The PDK used here is ASAP7 with modified .lib files: the timing, capacitance and power values were changed, while the .lef, .gds and wire RC files are unchanged. All results below are for the modified .lib, and differ from what the original PDK gives.

[config.mk]
export PLATFORM = asap7
export DESIGN_NAME = shift_mix_stage
export DESIGN_NICKNAME = d
export VERILOG_FILES = /design/src/rtl/shift_mix_stage.sv
export SDC_FILE = /design/constraint.sdc
export NUM_CORES = 1
export LEC_CHECK = 0
export ABC_AREA = 0
export BUFFER_PORTS_ARGS = -buffer_cell BUFx2_ASAP7_75t_R
export CAP_MARGIN = 20
export CORE_AREA = 1.5 1.5 20.7 20.9
export CORNER = TC
export CTS_BUF_LIST = BUFx8_ASAP7_75t_R
export DETAILED_ROUTE_END_ITERATION = 10
export DIE_AREA = 0 0 22.2 22.4
export HOLD_SLACK_MARGIN = 8.0
export PLACE_DENSITY = 0.74
export SLEW_MARGIN = 5
export SYNTH_ARGS = -nofsm -noshare
export SYNTH_HDL_FRONTEND = slang
export SYNTH_SLANG_ARGS = --single-unit
export TC_NLDM_LIB_FILES = /design/modified/asap7sc7p5t_AO_RVT_TT_nldm_211120.lib /design/modified/asap7sc7p5t_INVBUF_RVT_TT_nldm_220122.lib /design/modified/asap7sc7p5t_OA_RVT_TT_nldm_211120.lib /design/modified/asap7sc7p5t_SIMPLE_RVT_TT_nldm_211120.lib /design/modified/asap7sc7p5t_SEQ_RVT_TT_nldm_220123.lib
[constraint.sdc]
# times in ps, capacitances in fF
create_clock -name Clk -period 820 [get_ports Clk]
set_clock_uncertainty 15 [all_clocks]
set_input_delay 82 -clock Clk [delete_from_list [all_inputs] [get_ports Clk]]
set_output_delay 82 -clock Clk [all_outputs]
set_load 2 [all_outputs]
[src/rtl/shift_mix_stage.sv]
// rtl/shift_mix_stage.sv - AES ShiftRows + MixColumns stage with registered valid/ready output
// Optional 1-entry skid buffer enabled by defining SHIFT_MIX_SKID_EN.
module shift_mix_stage #(
  parameter int BUS_WIDTH = 128,
  parameter int TAG_WIDTH = 4
) (
  input  logic                 Clk,
  input  logic                 Rst,
  input  logic                 In_Valid,
  output logic                 In_Ready,
  input  logic [BUS_WIDTH-1:0] Data_Sub,
  input  logic                 In_Last,
  input  logic [TAG_WIDTH-1:0] In_Tag,
  output logic                 Out_Valid,
  input  logic                 Out_Ready,
  output logic [BUS_WIDTH-1:0] Data_Mix,
  output logic                 Out_Last,
  output logic [TAG_WIDTH-1:0] Out_Tag
);

  if (BUS_WIDTH != 128) begin : g_bad_width
    $error("shift_mix_stage: BUS_WIDTH must be 128");
  end

  function automatic logic [7:0] xtime(input logic [7:0] b);
    return {b[6:0], 1'b0} ^ (b[7] ? 8'h1b : 8'h00);
  endfunction

  // a[k] is row k of the column after ShiftRows, picked straight from the input state.
  function automatic logic [BUS_WIDTH-1:0] shift_mix(input logic [BUS_WIDTH-1:0] s,
                                                     input logic last);
    logic [7:0] a [4];
    logic [BUS_WIDTH-1:0] r;
    r = '0;
    for (int c = 0; c < 4; c++) begin
      for (int k = 0; k < 4; k++) a[k] = s[127 - 8*(k + 4*((c + k) % 4)) -: 8];
      if (last) begin
        for (int k = 0; k < 4; k++) r[127 - 8*(k + 4*c) -: 8] = a[k];
      end else begin
        r[127 - 32*c -: 8] = xtime(a[0]) ^ xtime(a[1]) ^ a[1] ^ a[2] ^ a[3];
        r[119 - 32*c -: 8] = a[0] ^ xtime(a[1]) ^ xtime(a[2]) ^ a[2] ^ a[3];
        r[111 - 32*c -: 8] = a[0] ^ a[1] ^ xtime(a[2]) ^ xtime(a[3]) ^ a[3];
        r[103 - 32*c -: 8] = xtime(a[0]) ^ a[0] ^ a[1] ^ a[2] ^ xtime(a[3]);
      end
    end
    return r;
  endfunction

  logic [BUS_WIDTH-1:0] mixed;
  logic                 accept;

  assign mixed  = shift_mix(Data_Sub, In_Last);
  assign accept = In_Valid && In_Ready;

`ifdef SHIFT_MIX_SKID_EN
  logic                 skid_valid;
  logic [BUS_WIDTH-1:0] skid_data;
  logic                 skid_last;
  logic [TAG_WIDTH-1:0] skid_tag;

  assign In_Ready = !skid_valid;

  // Skid only fills while the output is stalled, so it never holds a word with Out_Valid low.
  always_ff @(posedge Clk or negedge Rst) begin
    if (!Rst) begin
      Out_Valid  <= 1'b0;
      Data_Mix   <= '0;
      Out_Last   <= 1'b0;
      Out_Tag    <= '0;
      skid_valid <= 1'b0;
      skid_data  <= '0;
      skid_last  <= 1'b0;
      skid_tag   <= '0;
    end else if (!Out_Valid || Out_Ready) begin
      if (skid_valid) begin
        Out_Valid  <= 1'b1;
        Data_Mix   <= skid_data;
        Out_Last   <= skid_last;
        Out_Tag    <= skid_tag;
        skid_valid <= 1'b0;
      end else if (accept) begin
        Out_Valid <= 1'b1;
        Data_Mix  <= mixed;
        Out_Last  <= In_Last;
        Out_Tag   <= In_Tag;
      end else begin
        Out_Valid <= 1'b0;
      end
    end else if (accept) begin
      skid_valid <= 1'b1;
      skid_data  <= mixed;
      skid_last  <= In_Last;
      skid_tag   <= In_Tag;
    end
  end
`else
  assign In_Ready = !Out_Valid || Out_Ready;

  always_ff @(posedge Clk or negedge Rst) begin
    if (!Rst) begin
      Out_Valid <= 1'b0;
      Data_Mix  <= '0;
      Out_Last  <= 1'b0;
      Out_Tag   <= '0;
    end else if (accept) begin
      Out_Valid <= 1'b1;
      Data_Mix  <= mixed;
      Out_Last  <= In_Last;
      Out_Tag   <= In_Tag;
    end else if (Out_Ready) begin
      Out_Valid <= 1'b0;
    end
  end
`endif

endmodule

[asap7_excerpts/config.mk]
# Some lines of asap7/config.mk
# The design's config.mk overrides what is set with ?=.
export DONT_USE_CELLS          = *x1p*_ASAP7* *xp*_ASAP7*
export DONT_USE_CELLS          += SDF* ICG*
export MIN_ROUTING_LAYER       ?= M2
export MIN_CLK_ROUTING_LAYER   ?= M4
export MAX_ROUTING_LAYER       ?= M7
[asap7_excerpts/tech.lef]
# Some lines of asap7/lef/asap7_tech_1x_201209.lef
LAYER M2
  TYPE ROUTING ;
  DIRECTION HORIZONTAL ;
  WIDTH 0.018 ;
  PITCH 0.045 0.036 ;
END M2
LAYER M3
  TYPE ROUTING ;
  DIRECTION VERTICAL ;
  PITCH 0.036 ;
  WIDTH 0.018 ;
END M3
LAYER M4
  TYPE ROUTING ;
  DIRECTION HORIZONTAL ;
  PITCH 0.048 ;
  WIDTH 0.024 ;
END M4
LAYER M5
  TYPE ROUTING ;
  DIRECTION VERTICAL ;
  PITCH 0.048 ;
  WIDTH 0.024 ;
END M5
LAYER M6
  TYPE ROUTING ;
  DIRECTION HORIZONTAL ;
  PITCH 0.064 ;
  WIDTH 0.032 ;
END M6
LAYER M7
  TYPE ROUTING ;
  DIRECTION VERTICAL ;
  PITCH 0.064 ;
  WIDTH 0.032 ;
  TYPE ROUTING ;
  DIRECTION VERTICAL ;
END M7
# Some lines of asap7/lef/asap7sc7p5t_28_R_1x_220121a.lef
SITE asap7sc7p5t
  CLASS CORE ;
  SIZE 0.054 BY 0.270 ;
END asap7sc7p5t
[asap7_excerpts/setRC.tcl]
# Some lines of asap7/setRC.tcl
# kohm/um and fF/um, for estimates until the routed wires are extracted.
set_layer_rc -layer M2 -resistance 4.62311E-02 -capacitance 1.84542E-01
set_layer_rc -layer M3 -resistance 3.63251E-02 -capacitance 1.53955E-01
set_layer_rc -layer M4 -resistance 2.03083E-02 -capacitance 1.89434E-01
set_layer_rc -layer M5 -resistance 1.93005E-02 -capacitance 1.71593E-01
set_layer_rc -layer M6 -resistance 1.18619E-02 -capacitance 1.76146E-01
set_layer_rc -layer M7 -resistance 1.25311E-02 -capacitance 1.47030E-01
set_wire_rc -signal -resistance 3.23151E-02 -capacitance 1.73323E-01
set_wire_rc -clock -resistance 5.13971E-02 -capacitance 1.44549E-01
[asap7_excerpts/modified/cells.lib]
/* modified .lib (not the original values) */
/* Excerpt of the modified library that the flow read. Cells: for some kinds of gate, the type with
   the most instances after synthesis. It also covers part of the worst setup path after layout.
   Delay tables are given for some arcs of that path, cut to the rows and columns near its slews and
   loads. The other tables are samples, cut to their first index points. Units and nominal
   conditions, the same in each file, are given once. Other cells, attributes and tables are
   omitted. */
/* /design/modified/asap7sc7p5t_AO_RVT_TT_nldm_211120.lib (modified) */
library (asap7sc7p5t_AO_RVT_TT_nldm_211120) {
  delay_model : table_lookup;
  capacitive_load_unit (1,ff);
  leakage_power_unit : "1pW";
  time_unit : "1ps";
  voltage_unit : "1V";
  nom_voltage : 0.7;
  lu_table_template (delay_template_7x7_x1) {
    variable_1 : input_net_transition;
    variable_2 : total_output_net_capacitance;
  }
  cell (AO21x1_ASAP7_75t_R) {
    area : 0.08748;
    leakage_power () {
      value : 98.2797;
    }
    pin (Y) {
      direction : output;
      function : "(A1 * A2) + (B)";
      max_capacitance : 46.08;
      timing () {
        related_pin : "A1";
        timing_sense : positive_unate;
        timing_type : combinational;
        cell_rise (delay_template_7x7_x1) {
          index_1 ("5, 10, 20");
          index_2 ("0.72, 1.44");
          values ( \
            "20.0259, 23.9565", \
            "21.3566, 25.2852", \
            "23.8008, 27.7337" \
          );
        }
      }
    }
    pin (A1) {
      direction : input;
      capacitance : 0.517103;
    }
    pin (A2) {
      direction : input;
      capacitance : 0.530119;
    }
    pin (B) {
      direction : input;
      capacitance : 0.530785;
    }
  }
}
/* /design/modified/asap7sc7p5t_INVBUF_RVT_TT_nldm_220122.lib (modified) */
library (asap7sc7p5t_INVBUF_RVT_TT_nldm_211120) {
  lu_table_template (delay_template_7x7_x1) {
    variable_1 : input_net_transition;
    variable_2 : total_output_net_capacitance;
  }
  cell (BUFx2_ASAP7_75t_R) {
    area : 0.0729;
    leakage_power () {
      value : 137.79;
    }
    pin (Y) {
      direction : output;
      function : "A";
      max_capacitance : 92.16;
      timing () {
        related_pin : "A";
        timing_sense : positive_unate;
        timing_type : combinational;
        cell_rise (delay_template_7x7_x1) {
          index_1 ("160, 320");
          index_2 ("1.44, 2.88");
          values ( \
            "55.366, 60.1026", \
            "70.5332, 76.0203" \
          );
        }
      }
    }
    pin (A) {
      direction : input;
      capacitance : 0.534279;
    }
  }
  cell (BUFx3_ASAP7_75t_R) {
    area : 0.08748;
    pin (Y) {
      direction : output;
      function : "A";
      max_capacitance : 92.16;
      timing () {
        related_pin : "A";
        timing_sense : positive_unate;
        timing_type : combinational;
        cell_rise (delay_template_7x7_x1) {
          index_1 ("80, 160");
          index_2 ("46.08, 92.16");
          values ( \
            "115.702, 191.377", \
            "127.952, 203.942" \
          );
        }
      }
    }
    pin (A) {
      direction : input;
      capacitance : 0.62959;
    }
  }
  cell (INVx1_ASAP7_75t_R) {
    area : 0.04374;
    leakage_power () {
      value : 54.2283;
    }
    pin (Y) {
      direction : output;
      function : "!A";
      max_capacitance : 46.08;
      timing () {
        related_pin : "A";
        timing_sense : negative_unate;
        timing_type : combinational;
        cell_rise (delay_template_7x7_x1) {
          index_1 ("5, 10, 20");
          index_2 ("0.72, 1.44, 2.88");
          values ( \
            "8.49579, 12.1047, 19.1579", \
            "10.7002, 14.2876, 21.2949", \
            "14.2596, 18.7804, 26.0325" \
          );
        }
      }
    }
    pin (A) {
      direction : input;
      capacitance : 0.564134;
    }
  }
}
/* /design/modified/asap7sc7p5t_OA_RVT_TT_nldm_211120.lib (modified) */
library (asap7sc7p5t_OA_RVT_TT_nldm_211120) {
  lu_table_template (delay_template_7x7_x1) {
    variable_1 : input_net_transition;
    variable_2 : total_output_net_capacitance;
  }
  power_lut_template (power_template_7x7_x1) {
    variable_1 : input_transition_time;
    variable_2 : total_output_net_capacitance;
  }
  cell (OA211x2_ASAP7_75t_R) {
    area : 0.11664;
    leakage_power () {
      value : 161.615;
    }
    pin (Y) {
      direction : output;
      function : "(A1 * B * C) + (A2 * B * C)";
      max_capacitance : 92.16;
      timing () {
        related_pin : "A1";
        timing_sense : positive_unate;
        timing_type : combinational;
        cell_rise (delay_template_7x7_x1) {
          index_1 ("5, 10");
          index_2 ("1.44, 2.88, 5.76");
          values ( \
            "39.5948, 45.8961, 56.4168", \
            "41.7155, 48.0247, 58.5329" \
          );
        }
      }
      internal_power () {
        related_pin : "C";
        when : "(!A1 * A2 * B)";
        rise_power (power_template_7x7_x1) {
          index_1 ("5, 10");
          index_2 ("1.44, 2.88, 5.76");
          values ( \
            "0.328412, 0.339199, 0.352982", \
            "0.324972, 0.336002, 0.350732" \
          );
        }
      }
    }
    pin (A1) {
      direction : input;
      capacitance : 0.414878;
    }
    pin (A2) {
      direction : input;
      capacitance : 0.439372;
    }
    pin (B) {
      direction : input;
      capacitance : 0.33474;
    }
    pin (C) {
      direction : input;
      capacitance : 0.343786;
    }
  }
}
/* /design/modified/asap7sc7p5t_SIMPLE_RVT_TT_nldm_211120.lib (modified) */
library (asap7sc7p5t_SIMPLE_RVT_TT_nldm_211120) {
  lu_table_template (delay_template_7x7_x1) {
    variable_1 : input_net_transition;
    variable_2 : total_output_net_capacitance;
  }
  power_lut_template (power_template_7x7_x1) {
    variable_1 : input_transition_time;
    variable_2 : total_output_net_capacitance;
  }
  cell (AND3x1_ASAP7_75t_R) {
    area : 0.08748;
    leakage_power () {
      value : 80.608;
    }
    pin (Y) {
      direction : output;
      function : "(A * B * C)";
      max_capacitance : 46.08;
      timing () {
        related_pin : "A";
        timing_sense : positive_unate;
        timing_type : combinational;
        cell_rise (delay_template_7x7_x1) {
          index_1 ("5, 10, 20");
          index_2 ("0.72, 1.44");
          values ( \
            "28.9122, 33.905", \
            "30.6227, 35.6779", \
            "34.4059, 39.3158" \
          );
        }
      }
    }
    pin (A) {
      direction : input;
      capacitance : 0.55437;
    }
    pin (B) {
      direction : input;
      capacitance : 0.519834;
    }
    pin (C) {
      direction : input;
      capacitance : 0.519153;
    }
  }
  cell (NAND2x1_ASAP7_75t_R) {
    area : 0.08748;
    leakage_power () {
      value : 132.291;
    }
    pin (Y) {
      direction : output;
      function : "(!A) + (!B)";
      max_capacitance : 46.08;
      timing () {
        related_pin : "A";
        timing_sense : negative_unate;
        timing_type : combinational;
        cell_rise (delay_template_7x7_x1) {
          index_1 ("5, 10, 20");
          index_2 ("0.72, 1.44, 2.88");
          values ( \
            "14.8393, 19.0781, 27.3456", \
            "17.2923, 21.6702, 29.9102", \
            "22.5235, 26.8189, 35.161" \
          );
        }
      }
    }
    pin (A) {
      direction : input;
      capacitance : 1.14861;
    }
    pin (B) {
      direction : input;
      capacitance : 1.14878;
    }
  }
  cell (OR2x2_ASAP7_75t_R) {
    area : 0.08748;
    pin (Y) {
      direction : output;
      function : "(A) + (B)";
      max_capacitance : 92.16;
      timing () {
        related_pin : "A";
        timing_sense : positive_unate;
        timing_type : combinational;
        cell_rise (delay_template_7x7_x1) {
          index_1 ("20, 40, 80");
          index_2 ("11.52, 23.04");
          values ( \
            "53.9782, 81.4931", \
            "61.223, 88.7309", \
            "71.325, 98.8802" \
          );
        }
      }
    }
    pin (A) {
      direction : input;
      capacitance : 0.521919;
    }
    pin (B) {
      direction : input;
      capacitance : 0.536387;
    }
  }
  cell (OR3x1_ASAP7_75t_R) {
    area : 0.08748;
    leakage_power () {
      value : 89.8957;
    }
    pin (Y) {
      direction : output;
      function : "(A) + (B) + (C)";
      max_capacitance : 46.08;
    }
    pin (A) {
      direction : input;
      capacitance : 0.609254;
    }
    pin (B) {
      direction : input;
      capacitance : 0.569654;
    }
    pin (C) {
      direction : input;
      capacitance : 0.569948;
    }
  }
  cell (TIEHIx1_ASAP7_75t_R) {
    area : 0.04374;
    leakage_power () {
      value : 1.08727;
    }
    pin (H) {
      direction : output;
      function : "1";
    }
  }
  cell (XNOR2x2_ASAP7_75t_R) {
    area : 0.16038;
    leakage_power () {
      value : 286.21;
    }
    pin (Y) {
      direction : output;
      function : "(A * B) + (!A * !B)";
      max_capacitance : 92.16;
      timing () {
        related_pin : "A";
        timing_sense : positive_unate;
        timing_type : combinational;
        when : "B";
        cell_rise (delay_template_7x7_x1) {
          index_1 ("5, 10");
          index_2 ("1.44, 2.88");
          values ( \
            "28.6004, 33.4272", \
            "30.1084, 34.9345" \
          );
        }
      }
      internal_power () {
        related_pin : "B";
        when : "!A";
        rise_power (power_template_7x7_x1) {
          index_1 ("5, 10");
          index_2 ("1.44, 2.88, 5.76");
          values ( \
            "0.910825, 0.925404, 0.93973", \
            "0.903462, 0.917436, 0.931237" \
          );
        }
      }
    }
    pin (A) {
      direction : input;
      capacitance : 1.01156;
    }
    pin (B) {
      direction : input;
      capacitance : 0.977962;
    }
  }
}
/* /design/modified/asap7sc7p5t_SEQ_RVT_TT_nldm_220123.lib (modified) */
library (asap7sc7p5t_SEQ_RVT_TT_nldm_220123) {
  lu_table_template (delay_template_7x7) {
    variable_1 : input_net_transition;
    variable_2 : total_output_net_capacitance;
  }
  power_lut_template (passive_power_template_7x1) {
    variable_1 : input_transition_time;
  }
  cell (DFFASRHQNx1_ASAP7_75t_R) {
    area : 0.37908;
    leakage_power () {
      value : 406.863;
    }
    pin (QN) {
      direction : output;
      function : "IQN";
      max_capacitance : 46.08;
      timing () {
        related_pin : "CLK";
        timing_sense : non_unate;
        timing_type : rising_edge;
        cell_rise (delay_template_7x7) {
          index_1 ("5, 10, 20, 40");
          index_2 ("0.72, 1.44");
          values ( \
            "53.3374, 58.7315", \
            "55.1311, 60.5234", \
            "58.6207, 64.031", \
            "64.423, 69.8168" \
          );
        }
      }
    }
    pin (CLK) {
      direction : input;
      capacitance : 0.379577;
      internal_power () {
        when : "(!D * !RESETN * !SETN * !QN)";
        rise_power (passive_power_template_7x1) {
          index_1 ("5, 10, 20");
          values ( \
            "0.536698, 0.530857, 0.521048" \
          );
        }
      }
    }
    pin (D) {
      direction : input;
      capacitance : 0.460577;
    }
    pin (RESETN) {
      direction : input;
      capacitance : 0.606628;
    }
    pin (SETN) {
      direction : input;
      capacitance : 0.885149;
    }
    ff (IQN,IQNN) {
      clear : "!SETN";
      clocked_on : "CLK";
      next_state : "!D";
      preset : "!RESETN";
    }
  }
}
Results with the modified .lib:
# Word-level counts from Yosys, hierarchy flattened
# Index checks and enable logic that the tools add are counted.
[word_totals]
out_inout_bits = 135
reg_bits = 134
in_bits = 137
wordCells = 110
[classes]
bitwise = 80
reduce_logical = 4
mux = 22
[op_table]
columns = ["cell", "n"]
rows = [
  ["XOR 8 bit", 64],
  ["2-to-1 mux 32 bit", 4],
  ["XOR 8 x 5 -> 8 bit", 16],
  ["2-to-1 mux 5 bit", 16],
  ["2-to-1 mux 1 bit", 2],
  ["nonzero test 2 bit", 1],
  ["logical AND 1 bit", 1],
  ["logical NOT 1 bit", 1],
  ["logical OR 1 bit", 1],
]

# Logic depth before layout (Yosys ltp)
[depth]
ltp_word = 7
depth_mapped = 8
ltp_nobuf = 4

# Worst setup path before layout
# OpenSTA, ideal clock, no wires.
[synth_timing]
path_type = "input to register"
start = "input Out_Ready"
end = "register Data_Mix[14]"
t_required_ps = 785.5
n_path_buf = 4
t_arrival_ps = 320.8
cell_stages = 8
setup_ps = 19.5
slack_ps = 464.7
path_cell_list = "OR2x2 > BUFx6f > AND2x4 > NAND2x1 > BUFx3 > BUFx3 > OA211x2 > BUFx2"
[synth_via]
elab_chain_cells = 2
[synth_lines]
columns = ["element", "line_no", "rtl"]
rows = [
  ["start, declared", "15", "input logic Out_Ready,"],
  ["logical OR 1 bit", "97", "assign In_Ready = !Out_Valid || Out_Ready;"],
  ["logical AND 1 bit", "53", "assign accept = In_Valid && In_Ready;"],
  ["end signal, assigned", "107", "Data_Mix <= mixed;"],
  ["end, declared", "16", "output logic [BUS_WIDTH-1:0] Data_Mix,"],
]
# No other way between the ends.
# A chain may end at the register's enable or synchronous reset.

# Worst setup path in the final report
[layout_timing]
start = "register Out_Valid"
end = "output In_Ready"
[layout_via]
elab_chain_cells = 2
[layout_lines]
columns = ["element", "line_no", "rtl"]
rows = [
  ["start, declared", "14", "output logic Out_Valid,"],
  ["start signal, assigned", "101", "Out_Valid <= 1'b0;"],
  ["start signal, assigned", "106", "Out_Valid <= 1'b1;"],
  ["start signal, assigned", "111", "Out_Valid <= 1'b0;"],
  ["logical NOT 1 bit", "97", ""],
  ["logical OR 1 bit", "97", ""],
  ["end, declared", "10", "output logic In_Ready,"],
]
# No other way between the ends.

# The excerpt's cells in the synthesized netlist
[synth_cells_by_type]
columns = ["cell", "n", "area_um2"]
rows = [
  ["XNOR2x2", 384, 61.586],
  ["INVx1", 136, 5.949],
  ["DFFASRHQNx1", 134, 50.797],
  ["AO21x1", 132, 11.547],
  ["OA211x2", 128, 14.930],
  ["OR3x1", 128, 11.197],
  ["BUFx2", 99, 7.217],
  ["BUFx3", 90, 7.873],
  ["AND3x1", 4, 0.350],
  ["NAND2x1", 2, 0.175],
  ["OR2x2", 1, 0.087],
  ["TIEHIx1", 1, 0.044],
  ["types not in the excerpt (6)", 62, 9.812],
  ["all cells", 1301, 181.565],
]

# Cell delays on the worst setup path of the routed design
# With extracted wires. A load is pins plus wire; the timer also models wire resistance, so a delay can differ from the table's value at that load.
[layout_launch]
path_type = "register to output"
launch_clk_at_ps = 83.2
[layout_arcs]
columns = ["cell", "pins", "edge_in_out", "wire_delay_in_ps", "in_slew_ps", "output_load_fF", "cell_delay_ps"]
rows = [
  ["DFFASRHQNx1", "CLK -> QN", "rise -> rise", 0.0, 19.1, 1.13, 61.4],
  ["OR2x2", "A -> Y", "rise -> rise", 0.0, 23.8, 14.31, 60.3],
  ["BUFx3", "A -> Y", "rise -> rise", 1.2, 85.1, 47.33, 92.1],
  ["BUFx2", "A -> Y", "rise -> rise", 49.9, 247.7, 2.31, 66.7],
]
[layout_capture]
t_arrival_ps = 415.0
t_required_ps = 723.0
slack_ps = 308.0

Results with the modified .lib:
==> results.rst <==
.. list-table::
   :header-rows: 1

   * - Metric
     - Value
   * - Result of the run
     - complete, no violations
   * - Clock tree from TritonCTS
     - built
   * - Delay-heaviest family, CP
     - buffers and inverters
   * - Post-CTS repair timing setup buffer count
     - 0
   * - N_diodes
     - 0
   * - Mean Syn Cell Area
     - roughly 0.14 um2
   * - Register bit count reported by yosys
     - ~130
   * - Cells after Synth
     - 1301
   * - Proportion of layout cells with a drive suffix above 1
     - a little under three fifths
   * - Category of the critical setup timing path
     - flip-flop to output port
   * - Wire length of the first global-routing pass
     - 6240 um
   * - Maximum clock path buffer count
     - 2
   * - Clock-pin transition on the worst setup and hold timing paths
     - 19 ps
   * - Worst vdd rail ir drop
     - 1.88 mV
   * - Share of the synthesized area in the top cell type
     - about a third
   * - Hold Slack
     - 15.1 ps
   * - Final-layout setup total negative slack
     - 0 ps
   * - # rows
     - around 70
   * - CP max-delay cell
     - BUFx3_ASAP7_75t_R
   * - Initial core utilization
     - between 40 and 50%
   * - Post-CTS Hold Buffers
     - 0
   * - Max-slew headroom
     - between 10% and 20%
   * - Iteration-0 DRC count of the detailed router
     - 210
   * - Area delta synth->final
     - 9.91%
   * - Final Max Tran Viols
     - 0
   * - Top area cells in the synthesized netlist
     - XNOR2x2_ASAP7_75t_R 34%, DFFASRHQNx1_ASAP7_75t_R 28%, OA211x2_ASAP7_75t_R 8.2%
   * - Floorplan die area
     - approximately 500 um2
   * - WP buf/inv
     - 2
   * - Worst Setup Start Kind
     - flip-flop
   * - # DRC
     - 0
   * - Worst stage delay on the critical path
     - 92 ps
   * - Final Net Count
     - 1669
   * - Hold/Removal Path Class
     - primary input to asynchronous set/reset pin
   * - Core footprint
     - between 300 and 400 um2
   * - Global placer's final weighted congestion
     - roughly 0.57
   * - Commonest non-fill, non-tap cells in the layout
     - 384 x XNOR2x2_ASAP7_75t_R, 269 x BUFx2_ASAP7_75t_R, 139 x INVx1_ASAP7_75t_R
   * - Library cell with the largest summed area after synthesis
     - XNOR2x2_ASAP7_75t_R
   * - Post-DRT Antenna Nets
     - 0
   * - Biggest fanout along the worst timing path
     - 64
   * - Worst-margin pin slew
     - about 290 ps
   * - Cell Pwr Density
     - approximately 6600 mW/mm2
   * - Die span in x
     - approximately 22 um
   * - Detailed placement HPWL
     - approximately 3000 um
   * - Total Routing Usage GR
     - about a tenth
   * - Finish-stage setup viols
     - 0
   * - Most common library cell in the layout ignoring fill and taps
     - XNOR2x2_ASAP7_75t_R
   * - Clock insertion delay at the later pin of the skew report
     - around 83 ps
   * - Maximum capacitance violations
     - 0
   * - H-tree depth
     - 4
   * - Number of ports placed on the die boundary
     - approximately 270
   * - Clock root buffer
     - BUFx8_ASAP7_75t_R
   * - TritonCTS Buffers
     - 17
   * - Fmax
     - 1950 MHz
   * - Via count of the first global-routing pass
     - between 10000 and 15000
   * - Crit. End Element
     - output port
   * - Final cycle utilization of the critical path
     - between 60% and 70%
   * - CTS Sinks
     - between 100 and 150
   * - Arrival @ worst endpoint
     - between 400 and 500 ps
   * - Pin count of the biggest net entering global routing
     - 130
   * - Final critical delay including setup and external delays
     - 512 ps
   * - Post-cts gate resize count
     - 0
   * - Worst path required time
     - 723 ps
   * - RSZ-0062 raised after global routing
     - no
   * - Router iterations before antenna repair
     - 3
   * - Post-route total power
     - 1320 uW
   * - Count of input and output buffers
     - 271
   * - Area of the mapped netlist
     - around 180 um2
   * - Final Hold Fails
     - 0
   * - Number of library cell types mapped by synthesis
     - 18
   * - Sequence of cells on the critical path
     - OR2x2 > BUFx3 > BUFx2
   * - Routed Wire Length
     - 4150 um
   * - Via density per instance
     - around 7.2
   * - Post-DR wirelength/cell
     - roughly 2.5 um
   * - Pleak
     - roughly 0.16 uW
   * - Die Span Y
     - between 20 and 25 um
   * - Grt total ovfl
     - 0
   * - Total number of vias
     - between 10000 and 15000
   * - Core Util, Final
     - between 50% and 60%
   * - Count of synthesis-stage warnings from yosys
     - 1
   * - Sequential share of the synthesized area
     - roughly 28%
[through the flow]
step | setup WS, ps | std cells | area (um2)
after floorplan | 465 | 1434 | 187
after global placement | 330 | 1655 | 195
after detailed placement | 329 | 1655 | 195
after CTS | 318 | 1687 | 200
after global routing | 292 | 1687 | 200
final | 308 | 1687 | 200
[cell usage after synthesis]
library cell / count
XNOR2x2_ASAP7_75t_R: 384
INVx1_ASAP7_75t_R: 136
DFFASRHQNx1_ASAP7_75t_R: 134
AO21x1_ASAP7_75t_R: 132
OA211x2_ASAP7_75t_R: 128
OR3x1_ASAP7_75t_R: 128
BUFx2_ASAP7_75t_R: 99
BUFx3_ASAP7_75t_R: 90
XOR2x2_ASAP7_75t_R: 48
BUFx6f_ASAP7_75t_R: 10
AND3x1_ASAP7_75t_R: 4
NAND2x1_ASAP7_75t_R: 2
AND2x4_ASAP7_75t_R: 1
BUFx12f_ASAP7_75t_R: 1
NAND2x2_ASAP7_75t_R: 1
OA21x2_ASAP7_75t_R: 1
OR2x2_ASAP7_75t_R: 1
TIEHIx1_ASAP7_75t_R: 1
[state kept, by name, indices dropped and copies added, names as in the netlist]
register	cells
Data_Mix	128
Out_Valid	1
Out_Last	1
Out_Tag	4
[final cells by class]
type / instances / area, um2
Tie cell: 134 / 5.86
Multi-Input combinational cell: 830 / 108
Sequential cell: 134 / 50.8
Tap cell: 142 / 4.14
Timing Repair Buffer: 279 / 20.7
Inverter: 136 / 5.99
Clock buffer: 19 / 3.32
Clock inverter: 13 / 0.787
Fill cell: 1781 / 168
[worst reg2reg max path, delay by kind of cell, from the launching register on]
kind | cells | stage delay [ps]
buf+inv | 1 | 87
flops | 1 | 63
compound gates | 1 | 136
simple gates | 3 | 132
[where the power goes]
part	switching (uW)	internal [uW]
logic	180	452
registers	11.0	467
clock network	69.8	141
[routing by layer]
| layer | wire length, um | GRT usage, % |
|---|---|---|
| M7 | 0 | 0 |
| M6 | 0 | 0 |
| M5 | 210 | 3.60 |
| M4 | 468 | 3.63 |
| M3 | 2010 | 19.8 |
| M2 | 1460 | 21.5 |
[cells by family (layout without fill, tap and decap cells)]
group | after synthesis | after routing | share of synthesized area (%)
DFF | 134 | 134 | 28.0
AOI/OAI and AO/OA | 261 | 261 | 14.6
buffers and inverters | 336 | 447 | 12.5
xor gates and xnor gates | 432 | 432 | 38.2
other | 1 | 134 | 0.0241
and+or+nand+nor | 137 | 137 | 6.67
[worst paths after layout]
check,from,endpoint,slack [ps],depth (start not counted)
min reg2reg,Out_Tag[3]$_DFFE_PN0P_,Out_Tag[3]$_DFFE_PN0P_,64,2
max reg2reg,Out_Valid$_DFFE_PN0P_,Data_Mix[110]$_DFFE_PN0P_,364,5
min,Rst,Data_Mix[25]$_DFFE_PN0P_,15,1
min in group Clk,In_Tag[3],Out_Tag[3]$_DFFE_PN0P_,26,3
max,Out_Valid$_DFFE_PN0P_,In_Ready,308,3
max in group asynchronous,Rst,Data_Mix[76]$_DFFE_PN0P_,614,2
Note: power is estimated with default switching activity, not from simulation.
